[config.mk]
export PLATFORM = ihp-sg13g2
export DESIGN_NAME = gelu_tanh_arg
export DESIGN_NICKNAME = d
export VERILOG_FILES = /design/src/rtl/gelu_tanh_arg.sv
export SDC_FILE = /design/constraint.sdc
export NUM_CORES = 1
export LEC_CHECK = 0
export BUFFER_PORTS_ARGS = -buffer_cell sg13g2_buf_2
export CORE_MARGIN = 20
export CORE_UTILIZATION = 35
export CTS_CLUSTER_DIAMETER = 120
export CTS_CLUSTER_SIZE = 8
export DETAILED_ROUTE_END_ITERATION = 16
export PLACE_DENSITY_LB_ADDON = 0.3
export SYNTH_ARGS = -nofsm -noshare
export SYNTH_HDL_FRONTEND = slang
export SYNTH_SLANG_ARGS = --single-unit
export TNS_END_PERCENT = 5
[constraint.sdc]
create_clock -name clk -period 4 [get_ports clk]
set_clock_uncertainty 0.15 [all_clocks]
set_input_delay 0.6 -clock clk [delete_from_list [all_inputs] [get_ports clk]]
set_output_delay 0.6 -clock clk [all_outputs]
set_load 0.02 [all_outputs]
[src/rtl/gelu_tanh_arg.sv]
// gelu_tanh_arg: pipelined u = sqrt(2/pi)*(x + 0.044715*x^3) feeder for the GELU tanh stage,
// with valid/ready backpressure and a DEPTH-element frame marker.
module gelu_tanh_arg #(
    parameter int DW    = 8,
    parameter int FRAC  = 4,
    parameter int DEPTH = 4,
    parameter int K3    = 2930,
    parameter int KC    = 52290
) (
    input  logic            clk,
    input  logic            rstn,
    input  logic            en,
    input  logic            in_valid,
    output logic            in_ready,
    input  logic [DW-1:0]   i_x,
    output logic            out_valid,
    input  logic            out_ready,
    output logic [2*DW-1:0] o_u,
    output logic            o_last
);
    localparam int PW = 3*DW + 18;
    localparam int QW = PW + 18;
    localparam int SH = 16 + 2*FRAC;
    localparam int CW = DEPTH > 1 ? $clog2(DEPTH) : 1;
    localparam logic signed [PW-1:0] K3W  = PW'(K3);
    localparam logic signed [QW-1:0] KCW  = QW'(KC);
    localparam logic signed [QW-1:0] UMAX = {{(QW-2*DW+1){1'b0}}, {(2*DW-1){1'b1}}};
    localparam logic signed [QW-1:0] UMIN = ~UMAX;

    logic                   v1, v2, v3, v4;
    logic                   ld1, ld2, ld3, ld4;
    logic signed [DW-1:0]   s1_x, s2_x;
    logic signed [2*DW-1:0] s1_x2;
    logic signed [3*DW-1:0] s2_x3;
    logic signed [PW-1:0]   s3_t, p3;
    logic signed [QW-1:0]   p4, q;
    logic [2*DW-1:0]        u_sat;
    logic [CW-1:0]          cnt;

    // A stage may load when empty or when the stage after it drains this cycle.
    always_comb begin
        ld4      = ~v4 | out_ready;
        ld3      = ~v3 | ld4;
        ld2      = ~v2 | ld3;
        ld1      = ~v1 | ld2;
        in_ready = rstn & en & ld1;
        p3       = PW'(s2_x3) * K3W;
        p4       = QW'(s3_t) * KCW;
        q        = p4 >>> 16;
        u_sat    = q > UMAX ? UMAX[2*DW-1:0] : (q < UMIN ? UMIN[2*DW-1:0] : q[2*DW-1:0]);
    end

    always_ff @(posedge clk or negedge rstn) begin
        if (!rstn) begin
            {v1, v2, v3, v4} <= '0;
            s1_x  <= '0;
            s1_x2 <= '0;
            s2_x  <= '0;
            s2_x3 <= '0;
            s3_t  <= '0;
            o_u   <= '0;
            cnt   <= '0;
        end else if (!en) begin
            {v1, v2, v3, v4} <= '0;
            cnt <= '0;
        end else begin
            if (ld1) v1 <= in_valid;
            if (ld1 && in_valid) begin
                s1_x  <= $signed(i_x);
                s1_x2 <= (2*DW)'($signed(i_x)) * (2*DW)'($signed(i_x));
            end
            if (ld2) v2 <= v1;
            if (ld2 && v1) begin
                s2_x  <= s1_x;
                s2_x3 <= (3*DW)'(s1_x2) * (3*DW)'(s1_x);
            end
            if (ld3) v3 <= v2;
            if (ld3 && v2) s3_t <= PW'(s2_x) + (p3 >>> SH);
            if (ld4) v4 <= v3;
            if (ld4 && v3) o_u <= u_sat;
            if (v4 && out_ready) cnt <= cnt == CW'(DEPTH-1) ? '0 : cnt + CW'(1);
        end
    end

    assign out_valid = v4;
    assign o_last    = v4 & (cnt == CW'(DEPTH-1));
endmodule

**Word level (Yosys, flattened, before mapping)**

Index checks and enable logic that the tools add are counted.

- Register bits: 92
- Memory bits (writable): 0
- Bits of input ports: 13
- Bits in latches: 0
- Bits in read-only memories: 0
- Memories: 0

- Add/sub/neg operators: 2
- Magnitude comparators: 2
- Bitwise operators: 11
- Div/mod/pow operators: 0
- Shift operators: 0
- Equality and inequality tests: 6
- Reductions and logical operators: 9
- Muxes and demuxes: 13
- Multipliers: 4

Operators with widths:

| cell | number |
|---|---|
| $mul 24x12->36 const B | 1 |
| $mux 16 | 2 |
| $mul 14x16->30 const B | 1 |
| $mul 16x8->24 | 1 |
| $gt 15x16->1 const B | 1 |
| $lt 15x16->1 const B | 1 |
| $mul 8x8->16 | 1 |
| $add 8x13->14 | 1 |
| $ne 2x1->1 const B | 5 |
| $mux 1 | 8 |
| $reduce_and 2->1 | 4 |
| $mux 2 | 3 |
| $logic_and 1x1->1 | 5 |
| $not 1->1 | 4 |
| $or 1x1->1 | 4 |
| $and 1x1->1 | 3 |
| $add 2x1->2 const B | 1 |
| $eq 2x2->1 const B | 1 |

**Logic depth before layout (Yosys ltp)**

Gate-level depths: netlist of the first run.

- Depth after elaboration: 7
- Mapped depth: 32

**Worst setup path before layout of the first run**

OpenSTA, ideal clock, no wires.

- Path kind: register -> register
- From: register s2_x3[11]
- To: register s3_t[10]
- Setup slack: 164 ps
- Required time: 3,728 ps
- Path buffers: 7
- Setup time: 122 ps
- Arrival: 3,564 ps
- Cell stages (with the launch flop): 31
- Clock period less this slack: 3,836 ps
- Path through: dfrbpq_1 buf_16 buf_4 inv_1 buf_2 nor2_1 a221oi_1 a21o_1 buf_1 a21o_1 a221oi_1 xor2_1 xor2_1 nand4_1 buf_1 nor3_1 o21ai_1 a21oi_1 mux2_1 xor2_1 buf_1 o21ai_1 a21o_1 a21oi_1 o21ai_1 and3_1 o21ai_1 buf_2 mux2_2 xnor2_1 mux2_1

- Cells in the longest elaborated chain, start to end: 2

RTL lines:

| what | RTL line | text |
|---|---|---|
| start: declaration | 34 | `logic signed [3*DW-1:0] s2_x3;` |
| start signal: assignment | 75 | `s2_x3 <= (3*DW)'(s1_x2) * (3*DW)'(s1_x);` |
| $mul 24x12->36 | 47 | `p3 = PW'(s2_x3) * K3W;` |
| $add 8x13->14 | 78 | `if (ld3 && v2) s3_t <= PW'(s2_x) + (p3 >>> SH);` |
| end signal: assignment | 78 |  |
| end: declaration | 35 | `logic signed [PW-1:0] s3_t, p3;` |

No other way between the ends.
A chain may end at the register's enable or synchronous reset.

**Worst setup path after layout of the first run**

- From: register s2_x3[13]
- To: register s3_t[12]

The elaborated chain is that of the path after synthesis.

==> report_table.html, run 1 <==
<table>
<tr><th>Metric</th><th>Value</th></tr>
<tr><th colspan="2">Status</th></tr>
<tr><td>Status</td><td>complete, but fails checks</td></tr>
<tr><td>Violations in the final reports</td><td>fanout limit, setup timing</td></tr>
<tr><th colspan="2">Floorplanning</th></tr>
<tr><td>Effective utilization at floorplan</td><td>35.7%</td></tr>
<tr><td>Num ports</td><td>32</td></tr>
<tr><td>Rows</td><td>83</td></tr>
<tr><td>Die boundary width</td><td>360 um</td></tr>
<tr><td>Die footprint</td><td>0.130 mm2</td></tr>
<tr><td>Tap Cells</td><td>0</td></tr>
<tr><td>Vertical die dimension</td><td>360 um</td></tr>
<tr><td>Core Footprint</td><td>0.100 mm2</td></tr>
<tr><th colspan="2">Detailed routing</th></tr>
<tr><td>Drt initial violations</td><td>977</td></tr>
<tr><td>Sum of routed wire length over all layers</td><td>77.9 mm</td></tr>
<tr><td>First-pass iteration count of the detailed router</td><td>5</td></tr>
<tr><td>DRC violation count after routing</td><td>0</td></tr>
<tr><td>DR vias</td><td>22400</td></tr>
<tr><td>Routed vias/inst</td><td>5.91</td></tr>
<tr><td>Mean routed wirelength per cell</td><td>20.6 um</td></tr>
<tr><td>Antenna-violating nets left</td><td>0</td></tr>
<tr><th colspan="2">Timing</th></tr>
<tr><td>Worst Max-Slew Pin Slew</td><td>0.416 ns</td></tr>
<tr><td>Final worst path period need</td><td>4.16 ns</td></tr>
<tr><td>Fmax</td><td>0.240 GHz</td></tr>
<tr><td>Fraction of the cycle the final worst path needs</td><td>104%</td></tr>
<tr><td>Max-slew headroom</td><td>83.4%</td></tr>
<tr><td>Fin worst setup slack</td><td>-0.165 ns</td></tr>
<tr><td>Setup repair after global routing missed its margin</td><td>yes</td></tr>
<tr><td>Final count of hold timing violations</td><td>0</td></tr>
<tr><td>Pins over their fanout limit</td><td>1</td></tr>
<tr><td>Final-report max-slew violation count</td><td>0</td></tr>
<tr><td>Hold WS</td><td>0.128 ns</td></tr>
<tr><td>Total of endpoints with negative setup slack in the final report</td><td>4</td></tr>
<tr><th colspan="2">Global routing</th></tr>
<tr><td>First-pass GRT wire length</td><td>126 mm</td></tr>
<tr><td>Maximum number of pins on one net before global-route repair</td><td>17</td></tr>
<tr><td>All-layer global routing usage</td><td>7.58%</td></tr>
<tr><td>Overall overflow remaining after global route</td><td>0</td></tr>
<tr><td>Antenna violations before repair</td><td>0</td></tr>
<tr><td>Via count of the first global-routing pass</td><td>21800</td></tr>
<tr><th colspan="2">Clock tree</th></tr>
<tr><td>Register clock-pin slew on the reported worst setup and hold paths</td><td>0.03 ns</td></tr>
<tr><td>TritonCTS clock tree</td><td>done</td></tr>
<tr><td>Total CTS buffers</td><td>17</td></tr>
<tr><td>H-tree lvl count</td><td>4</td></tr>
<tr><td>Root Driver</td><td>sg13g2_buf_16</td></tr>
<tr><td>Clock latency reported for the late side of the worst-skew pair</td><td>0.22 ns</td></tr>
<tr><td>Post-CTS Hold Buffers</td><td>0</td></tr>
<tr><td>Count of clock tree sinks</td><td>84</td></tr>
<tr><td>CTS max path bufs</td><td>2</td></tr>
<tr><th colspan="2">Critical path</th></tr>
<tr><td>Critical Setup Path Class</td><td>flip-flop to flip-flop</td></tr>
<tr><td>Worst r2r path cells</td><td>33</td></tr>
<tr><td>Required time of the critical path</td><td>3.95 ns</td></tr>
<tr><td>Most numerous cell on the critical path</td><td>sg13g2_buf_1</td></tr>
<tr><td>Launch instance of the worst register-to-register path</td><td>s2_x3[13]</td></tr>
<tr><td>Arrival time at the worst endpoint</td><td>4.11 ns</td></tr>
<tr><td>Setup crit end kind</td><td>flip-flop</td></tr>
<tr><td>Highest fanout seen on the critical path</td><td>7</td></tr>
<tr><td>Worst-case register-to-register setup slack</td><td>-0.16 ns</td></tr>
<tr><td>Critical Path Slowest Stage Cell</td><td>sg13g2_dfrbpq_1</td></tr>
<tr><td>Worst setup SP type</td><td>flip-flop</td></tr>
<tr><td>RR Endpoint</td><td>s3_t[12]</td></tr>
<tr><td>Largest stage delay, worst path</td><td>0.24 ns</td></tr>
<tr><th colspan="2">Synth</th></tr>
<tr><td>Most repeated cell in the gate-level netlist after synthesis</td><td>sg13g2_o21ai_1</td></tr>
<tr><td>Post-synthesis cell count</td><td>3293</td></tr>
<tr><td>Most frequent cells after synthesis</td><td>sg13g2_o21ai_1, sg13g2_nand2_1, sg13g2_xnor2_1, sg13g2_nor2_1, sg13g2_a21oi_1</td></tr>
<tr><td>Synth cell types</td><td>39</td></tr>
<tr><td>Seq/Total Area, Yosys</td><td>11.5%</td></tr>
<tr><td>Top cell type by total area after synthesis</td><td>sg13g2_xnor2_1</td></tr>
<tr><td>Top area cells in the synthesized netlist</td><td>sg13g2_xnor2_1, sg13g2_dfrbpq_1, sg13g2_o21ai_1</td></tr>
<tr><td>Main flop type after synthesis</td><td>sg13g2_dfrbpq_1</td></tr>
<tr><td>Synth top area share</td><td>15.3%</td></tr>
<tr><td>Nets in the synthesized netlist</td><td>3306</td></tr>
<tr><td>Avg Synthesized Cell Area</td><td>10.9 um2</td></tr>
<tr><td>Total standard cell area after synthesis</td><td>0.0358 mm2</td></tr>
<tr><td>Count of synthesis-stage warnings from yosys</td><td>1</td></tr>
<tr><td>Flop and latch count out of synthesis</td><td>84</td></tr>
<tr><th colspan="2">Min path</th></tr>
<tr><td>Worst min-delay path endpoint</td><td>o_u[3]</td></tr>
<tr><td>Number of instances on the worst hold path</td><td>2</td></tr>
<tr><td>Worst hold-check path type</td><td>flip-flop to flip-flop</td></tr>
<tr><td>Launch point of the worst hold path</td><td>o_u[3]</td></tr>
<tr><th colspan="2">Final layout</th></tr>
<tr><td>Synth-to-Final Area Change</td><td>12.4%</td></tr>
<tr><td>Fin nets</td><td>3791</td></tr>
<tr><td>Ant diodes</td><td>0</td></tr>
<tr><td>Share of layout cells above drive strength 1</td><td>5.97%</td></tr>
<tr><td>Layout filler cell count</td><td>6729</td></tr>
<tr><th colspan="2">Placement</th></tr>
<tr><td>Gpl congestion</td><td>0.470</td></tr>
<tr><td>DPL Wire Length</td><td>64.9 mm</td></tr>
<tr><td>Quantity of I/O buffers inserted on ports</td><td>31</td></tr>
<tr><th colspan="2">Run</th></tr>
<tr><td>Max-cap viol count</td><td>0</td></tr>
</table>
-- routing by layer --
layer	track usage (%)	vias to the layer above	wire (um)
Metal3	12.7	338	35000
Metal2	18.1	9997	41300
Metal4	0	0	1600
Metal1	-	12000	-
Metal5	0	-	0
-- registers in the layout, summed over array words and instances (netlist names) --
register	cells
s2_x	8
s3_t	12
out_valid	1
s2_x3	23
cnt	2
v2	1
s1_x2	13
v1	1
s1_x	8
o_u	14
v3	1
-- what timing repair did --
item	in CTS	in global routing
pin swaps	37	45
endpoints found under the setup margin	5	16
resized for setup	29	41
hold endpoints to repair	0	0
setup buffers	29	23
-- final cells by class --
cell class                      instances  area [um2]  share of cell area, %
Clock buffer                           17         771                   1.91
Clock inverter                         12        65.3                  0.162
Inverter                              109         611                   1.52
Multi-Input combinational cell       2747       28100                   69.6
Sequential cell                        84        4130                   10.3
Timing Repair Buffer                  819        6660                   16.5
-- critical path: cells and delay by family (launching register included) --
kind,cells,cell delay [ns]
AND/OR/NAND/NOR,10,1.07
AO/OA/AOI/OAI,12,1.54
buffers and inverters,11,1.05
flip-flops,1,0.24
-- logic make-up (layout without fill, tap and decap cells) --
logic type	Yosys count	in the layout	synth area share (%)
compound gates	899	899	24.9
buf+inv	462	957	10.6
simple gates	1308	1308	30.7
flops	84	84	11.5
xor+xnor	494	494	20.0
mux	46	46	2.33
-- through the flow --
step / utilization [%] / instances / worst slack [ns] / cell area, um2 / setup TNS [ns]
global placement: 38.7 / 3707 / -0.214 / 38800 / -0.687
global route: 40.2 / 3788 / -0.437 / 40300 / -3.17
detailed placement: 38.7 / 3707 / -0.281 / 38800 / -1.04
finish: 40.2 / 3788 / -0.165 / 40300 / -0.514
CTS: 39.8 / 3765 / -0.0661 / 39900 / -0.177
floorplan: - / 3293 / 0.164 / 35800 / 0
-- worst max-delay path by stage --
stage          depth (start not counted)       from        to
2_1_floorplan                         30  s2_x3[11]  s3_t[10]
3_3_place_gp                          28   s2_x3[4]  s3_t[10]
3_5_place_dp                          28   s2_x3[4]  s3_t[10]
4_1_cts                               27   s2_x3[7]  s3_t[10]
5_1_grt                               35  s2_x3[10]  s3_t[12]
6_report                              33  s2_x3[13]  s3_t[12]
-- placed cells by master, fill, tap and decap left out, types with 17 or more instances in the layout --
| cell | n |
|---|---|
| sg13g2_buf_1 | 666 |
| sg13g2_o21ai_1 | 418 |
| sg13g2_nand2_1 | 407 |
| sg13g2_xnor2_1 | 377 |
| sg13g2_nor2_1 | 280 |
| sg13g2_a21oi_1 | 252 |
| sg13g2_buf_2 | 118 |
| sg13g2_xor2_1 | 117 |
| sg13g2_nand3_1 | 114 |
| sg13g2_inv_1 | 113 |
| sg13g2_nand2b_1 | 98 |
| sg13g2_and2_1 | 84 |
| sg13g2_nor2b_1 | 78 |
| sg13g2_a22oi_1 | 78 |
| sg13g2_dfrbpq_1 | 75 |
| sg13g2_a221oi_1 | 70 |
| sg13g2_a21o_1 | 69 |
| sg13g2_or2_1 | 58 |
| sg13g2_nor3_1 | 56 |
| sg13g2_mux2_1 | 45 |
| sg13g2_nand3b_1 | 26 |
| sg13g2_nand4_1 | 22 |
| sg13g2_buf_8 | 21 |
| sg13g2_buf_16 | 19 |
| sg13g2_and3_1 | 17 |
| sg13g2_or3_1 | 17 |
Power of run 1 is not shown: default switching activity piles up to over one toggle a cycle in this logic, so the estimate is an artifact.
==> run 2: changes to the inputs <==
--- a/config.mk
+++ b/config.mk
@@ -5,6 +5,7 @@
 export SDC_FILE = /design/constraint.sdc
 export NUM_CORES = 1
 export LEC_CHECK = 0
+export ABC_AREA = 1
 export BUFFER_PORTS_ARGS = -buffer_cell sg13g2_buf_2
 export CORE_MARGIN = 20
 export CORE_UTILIZATION = 35
==> run 2 against run 1 <==
Effect of this change: the flow finishes with violations (fanout limit); utilization is 3.3 points lower; sequential share of layout area is 3.6 points higher; critical path depth is 1 lower; final cell count is 28% lower; hold slack better by 0.024 ns; wire length is 33% lower; fmax is 10% higher; area after synthesis is 20% lower; largest cell class unchanged.
==> report_table.html, run 2 <==
<table>
<tr><th>Metric</th><th>Value</th></tr>
<tr><th colspan="2">Status</th></tr>
<tr><td>Status</td><td>complete, but fails checks</td></tr>
<tr><td>Violations in the final reports</td><td>fanout limit</td></tr>
<tr><th colspan="2">Clock tree</th></tr>
<tr><td>Count of clock tree sinks</td><td>84 (unchanged)</td></tr>
<tr><td>Post-CTS Hold Buffers</td><td>0 (unchanged)</td></tr>
<tr><td>H-tree lvl count</td><td>4 (unchanged)</td></tr>
<tr><td>Clock latency reported for the late side of the worst-skew pair</td><td>0.22 ns (about the same)</td></tr>
<tr><td>Total CTS buffers</td><td>17 (unchanged)</td></tr>
<tr><td>CTS max path bufs</td><td>2 (unchanged)</td></tr>
<tr><td>Register clock-pin slew on the reported worst setup and hold paths</td><td>0.03 ns (about the same)</td></tr>
<tr><td>TritonCTS clock tree</td><td>done</td></tr>
<tr><td>Root Driver</td><td>sg13g2_buf_16</td></tr>
<tr><th colspan="2">Critical path</th></tr>
<tr><td>Most numerous cell on the critical path</td><td>sg13g2_nand2_2</td></tr>
<tr><td>Largest stage delay, worst path</td><td>0.23 ns (about the same)</td></tr>
<tr><td>Launch instance of the worst register-to-register path</td><td>s2_x3[18]</td></tr>
<tr><td>Required time of the critical path</td><td>3.96 ns (about the same)</td></tr>
<tr><td>Setup crit end kind</td><td>flip-flop</td></tr>
<tr><td>Buffers and inverters on the worst path</td><td>4 (-7)</td></tr>
<tr><td>Worst-case register-to-register setup slack</td><td>0.22 ns (+0.38 ns)</td></tr>
<tr><td>Critical Setup Path Class</td><td>flip-flop to flip-flop</td></tr>
<tr><td>Worst setup SP type</td><td>flip-flop</td></tr>
<tr><td>Arrival time at the worst endpoint</td><td>3.74 ns (-0.37 ns)</td></tr>
<tr><td>Kind of cell with the highest combined delay on the critical path</td><td>simple AND/OR/NAND/NOR gates</td></tr>
<tr><td>RR Endpoint</td><td>s3_t[12]</td></tr>
<tr><td>Worst r2r path cells</td><td>32 (-3.0%)</td></tr>
<tr><td>Critical Path Slowest Stage Cell</td><td>sg13g2_buf_1</td></tr>
<tr><td>Depth of the critical timing path with buffers and inverters included</td><td>32 (-3.0%)</td></tr>
<tr><td>Highest fanout seen on the critical path</td><td>7 (unchanged)</td></tr>
<tr><th colspan="2">Final layout</th></tr>
<tr><td>Layout filler cell count</td><td>5531 (-18%)</td></tr>
<tr><td>Registers with the most flip-flops</td><td>s2_x3 x23, o_u x14, s1_x2 x13</td></tr>
<tr><td>Commonest non-fill, non-tap cells in the layout</td><td>sg13g2_nand2_1, sg13g2_xnor2_1, sg13g2_nor2_1</td></tr>
<tr><td>Most common library cell in the layout ignoring fill and taps</td><td>sg13g2_nand2_1</td></tr>
<tr><td>Synth-to-Final Area Change</td><td>3.90%</td></tr>
<tr><td>Fin nets</td><td>2747 (-28%)</td></tr>
<tr><td>Largest register FFs</td><td>23 (unchanged)</td></tr>
<tr><td>Most flops, register</td><td>s2_x3</td></tr>
<tr><td>Share of layout cells above drive strength 1</td><td>6.41% (+0.45 points)</td></tr>
<tr><td>Ant diodes</td><td>0 (unchanged)</td></tr>
<tr><td>Cell Count, Final, Fillers Out</td><td>2744 (-28%)</td></tr>
<tr><td>Area of all sequential standard cells</td><td>0.00415 mm2 (+0.35%)</td></tr>
<tr><td>Multi-input gate area in the final layout</td><td>0.0219 mm2 (-22%)</td></tr>
<tr><th colspan="2">Detailed routing</th></tr>
<tr><td>WL Metal2</td><td>29.3 mm (-29%)</td></tr>
<tr><td>Mean routed wirelength per cell</td><td>19.1 um (-7.2%)</td></tr>
<tr><td>Routed vias/inst</td><td>5.64 (-4.6%)</td></tr>
<tr><td>Antenna-violating nets left</td><td>0 (unchanged)</td></tr>
<tr><td>First-pass iteration count of the detailed router</td><td>5 (unchanged)</td></tr>
<tr><td>DRC violation count after routing</td><td>0 (unchanged)</td></tr>
<tr><td>DR vias</td><td>15500 (-31%)</td></tr>
<tr><td>Drt initial violations</td><td>630 (-36%)</td></tr>
<tr><td>Sum of routed wire length over all layers</td><td>52.3 mm (-33%)</td></tr>
<tr><td>Metal4 layer wire length in the routed design</td><td>1.90 mm (+19%)</td></tr>
<tr><td>Metal3 wirelength from detailed routing</td><td>21.1 mm (-40%)</td></tr>
<tr><th colspan="2">Synth</th></tr>
<tr><td>Flop and latch count out of synthesis</td><td>84 (unchanged)</td></tr>
<tr><td>Nets in the synthesized netlist</td><td>2644 (-20%)</td></tr>
<tr><td>Post-synthesis cell count</td><td>2631 (-20%)</td></tr>
<tr><td>Synth top area share</td><td>18.2% (+2.9 points)</td></tr>
<tr><td>Main flop type after synthesis</td><td>sg13g2_dfrbpq_1</td></tr>
<tr><td>Top area cells in the synthesized netlist</td><td>sg13g2_xnor2_1, sg13g2_dfrbpq_1, sg13g2_xor2_1</td></tr>
<tr><td>Most repeated cell in the gate-level netlist after synthesis</td><td>sg13g2_nand2_1</td></tr>
<tr><td>Synth cell types</td><td>35 (-10%)</td></tr>
<tr><td>Most frequent cells after synthesis</td><td>sg13g2_nand2_1, sg13g2_xnor2_1, sg13g2_nor2_1, sg13g2_inv_1, sg13g2_a21oi_1</td></tr>
<tr><td>Top cell type by total area after synthesis</td><td>sg13g2_xnor2_1</td></tr>
<tr><td>Seq/Total Area, Yosys</td><td>14.3% (+2.8 points)</td></tr>
<tr><td>Avg Synthesized Cell Area</td><td>11.0 um2 (+0.61%)</td></tr>
<tr><td>Count of synthesis-stage warnings from yosys</td><td>1 (unchanged)</td></tr>
<tr><td>Total standard cell area after synthesis</td><td>0.0288 mm2 (-20%)</td></tr>
<tr><th colspan="2">Min path</th></tr>
<tr><td>Launch point of the worst hold path</td><td>cnt[1]</td></tr>
<tr><td>Worst hold-check path type</td><td>flip-flop to flip-flop</td></tr>
<tr><td>Worst min-delay path endpoint</td><td>cnt[1]</td></tr>
<tr><td>Number of instances on the worst hold path</td><td>1 (-1)</td></tr>
<tr><th colspan="2">Timing</th></tr>
<tr><td>Hold WS</td><td>0.152 ns (+0.0240 ns)</td></tr>
<tr><td>Total negative slack for setup checks</td><td>0 ns (+0.514 ns)</td></tr>
<tr><td>Setup repair after global routing missed its margin</td><td>yes</td></tr>
<tr><td>Final worst path period need</td><td>3.78 ns (-0.381 ns)</td></tr>
<tr><td>Pins over their fanout limit</td><td>1 (unchanged)</td></tr>
<tr><td>Max-slew headroom</td><td>81.1% (-2.3 points)</td></tr>
<tr><td>Fin worst setup slack</td><td>0.216 ns (+0.381 ns)</td></tr>
<tr><td>Final-report max-slew violation count</td><td>0 (unchanged)</td></tr>
<tr><td>Fmax</td><td>0.264 GHz (+10%)</td></tr>
<tr><td>Total of endpoints with negative setup slack in the final report</td><td>0 (-4)</td></tr>
<tr><td>Fraction of the cycle the final worst path needs</td><td>94.6% (-9.5 points)</td></tr>
<tr><td>Final count of hold timing violations</td><td>0 (unchanged)</td></tr>
<tr><td>Worst Max-Slew Pin Slew</td><td>0.474 ns (+0.0588 ns)</td></tr>
<tr><th colspan="2">Floorplanning</th></tr>
<tr><td>Effective utilization at floorplan</td><td>35.5% (-0.27 points)</td></tr>
<tr><td>Core Footprint</td><td>0.0812 mm2 (-19%)</td></tr>
<tr><td>Rows</td><td>75 (-9.6%)</td></tr>
<tr><td>Num ports</td><td>32 (unchanged)</td></tr>
<tr><td>Die boundary width</td><td>327 um (-9.2%)</td></tr>
<tr><td>Tap Cells</td><td>0 (unchanged)</td></tr>
<tr><td>Die footprint</td><td>0.107 mm2 (-18%)</td></tr>
<tr><td>Vertical die dimension</td><td>327 um (-9.2%)</td></tr>
<tr><th colspan="2">Placement</th></tr>
<tr><td>Gpl congestion</td><td>0.472 (+0.55%)</td></tr>
<tr><td>DPL Wire Length</td><td>44.5 mm (-31%)</td></tr>
<tr><td>Post-Place Worst Slack</td><td>0.0508 ns (+0.331 ns)</td></tr>
<tr><td>Number of cells in the design after placement</td><td>2665 (-28%)</td></tr>
<tr><td>Quantity of I/O buffers inserted on ports</td><td>31 (unchanged)</td></tr>
<tr><th colspan="2">Global routing</th></tr>
<tr><td>Overall overflow remaining after global route</td><td>0 (unchanged)</td></tr>
<tr><td>First-pass GRT wire length</td><td>85.1 mm (-32%)</td></tr>
<tr><td>Via count of the first global-routing pass</td><td>15000 (-31%)</td></tr>
<tr><td>All-layer global routing usage</td><td>6.33% (-1.3 points)</td></tr>
<tr><td>Maximum number of pins on one net before global-route repair</td><td>17 (unchanged)</td></tr>
<tr><td>Antenna violations before repair</td><td>0 (unchanged)</td></tr>
<tr><th colspan="2">Run</th></tr>
<tr><td>Max-cap viol count</td><td>0 (unchanged)</td></tr>
</table>
==> run 2: routing by layer <==
layer | vias to the layer above | part of all wire, % | global-route usage [%]
Metal5 | - | 0 | 0
Metal4 | 0 | 3.6 | 0.127
Metal3 | 283 | 40 | 9.71
Metal2 | 6719 | 56 | 16.1
Metal1 | 8464 | - | -
==> run 2: cell type report <==
cell class,instances,area share (%)
repair buffers,193,4.91
inverters,280,5.25
multi-input cells,2158,73.2
clock buffers,17,2.58
clock inverters,12,0.218
flip-flops and latches,84,13.8
==> run 2: timing repair <==
action | in CTS | in global routing
setup buffers | 0 | 50
endpoints found under the setup margin | 0 | 10
endpoints found under the hold margin | 0 | 0
gates resized for setup | 0 | 51
==> run 2: cells by family (layout without fill, tap and decap cells) <==
family                 Yosys count  after routing  share of synthesized area [%]
AND/OR/NAND/NOR               1125           1125                           31.2
buffers and inverters          389            502                           10.0
AO/OA/AOI/OAI                  437            437                           14.4
XOR/XNOR                       594            594                           29.9
flip-flops                      84             84                           14.3
multiplexers                     2              2                          0.126
==> run 2: worst register-to-register path: cells and delay by family (launching register included) <==
family | cells | stage delay (ns)
simple gates | 20 | 1.50
xor+xnor | 7 | 1.04
buf+inv | 4 | 0.56
flops | 1 | 0.22
compound gates | 1 | 0.19
==> run 2: worst max-delay path by stage <==
stage	end	slack, ns	from
2_1_floorplan	s3_t[12]	0.58	s2_x3[12]
6_report	s3_t[12]	0.22	s2_x3[18]
3_5_place_dp	s3_t[10]	0.05	s2_x3[7]
5_1_grt	s3_t[12]	-0.14	s2_x3[11]
3_3_place_gp	s3_t[10]	0.15	s2_x3[7]
4_1_cts	s3_t[10]	0.03	s2_x3[7]
==> run 2: per-stage QoR <==
step           util (%)  instance area, um2
2_1_floorplan         -               28800
3_3_place_gp       35.2               28600
3_5_place_dp       35.2               28600
4_1_cts            36.2               29400
5_1_grt            36.9               29900
6_report           36.9               29900
Power of run 2 is left out for the same reason.
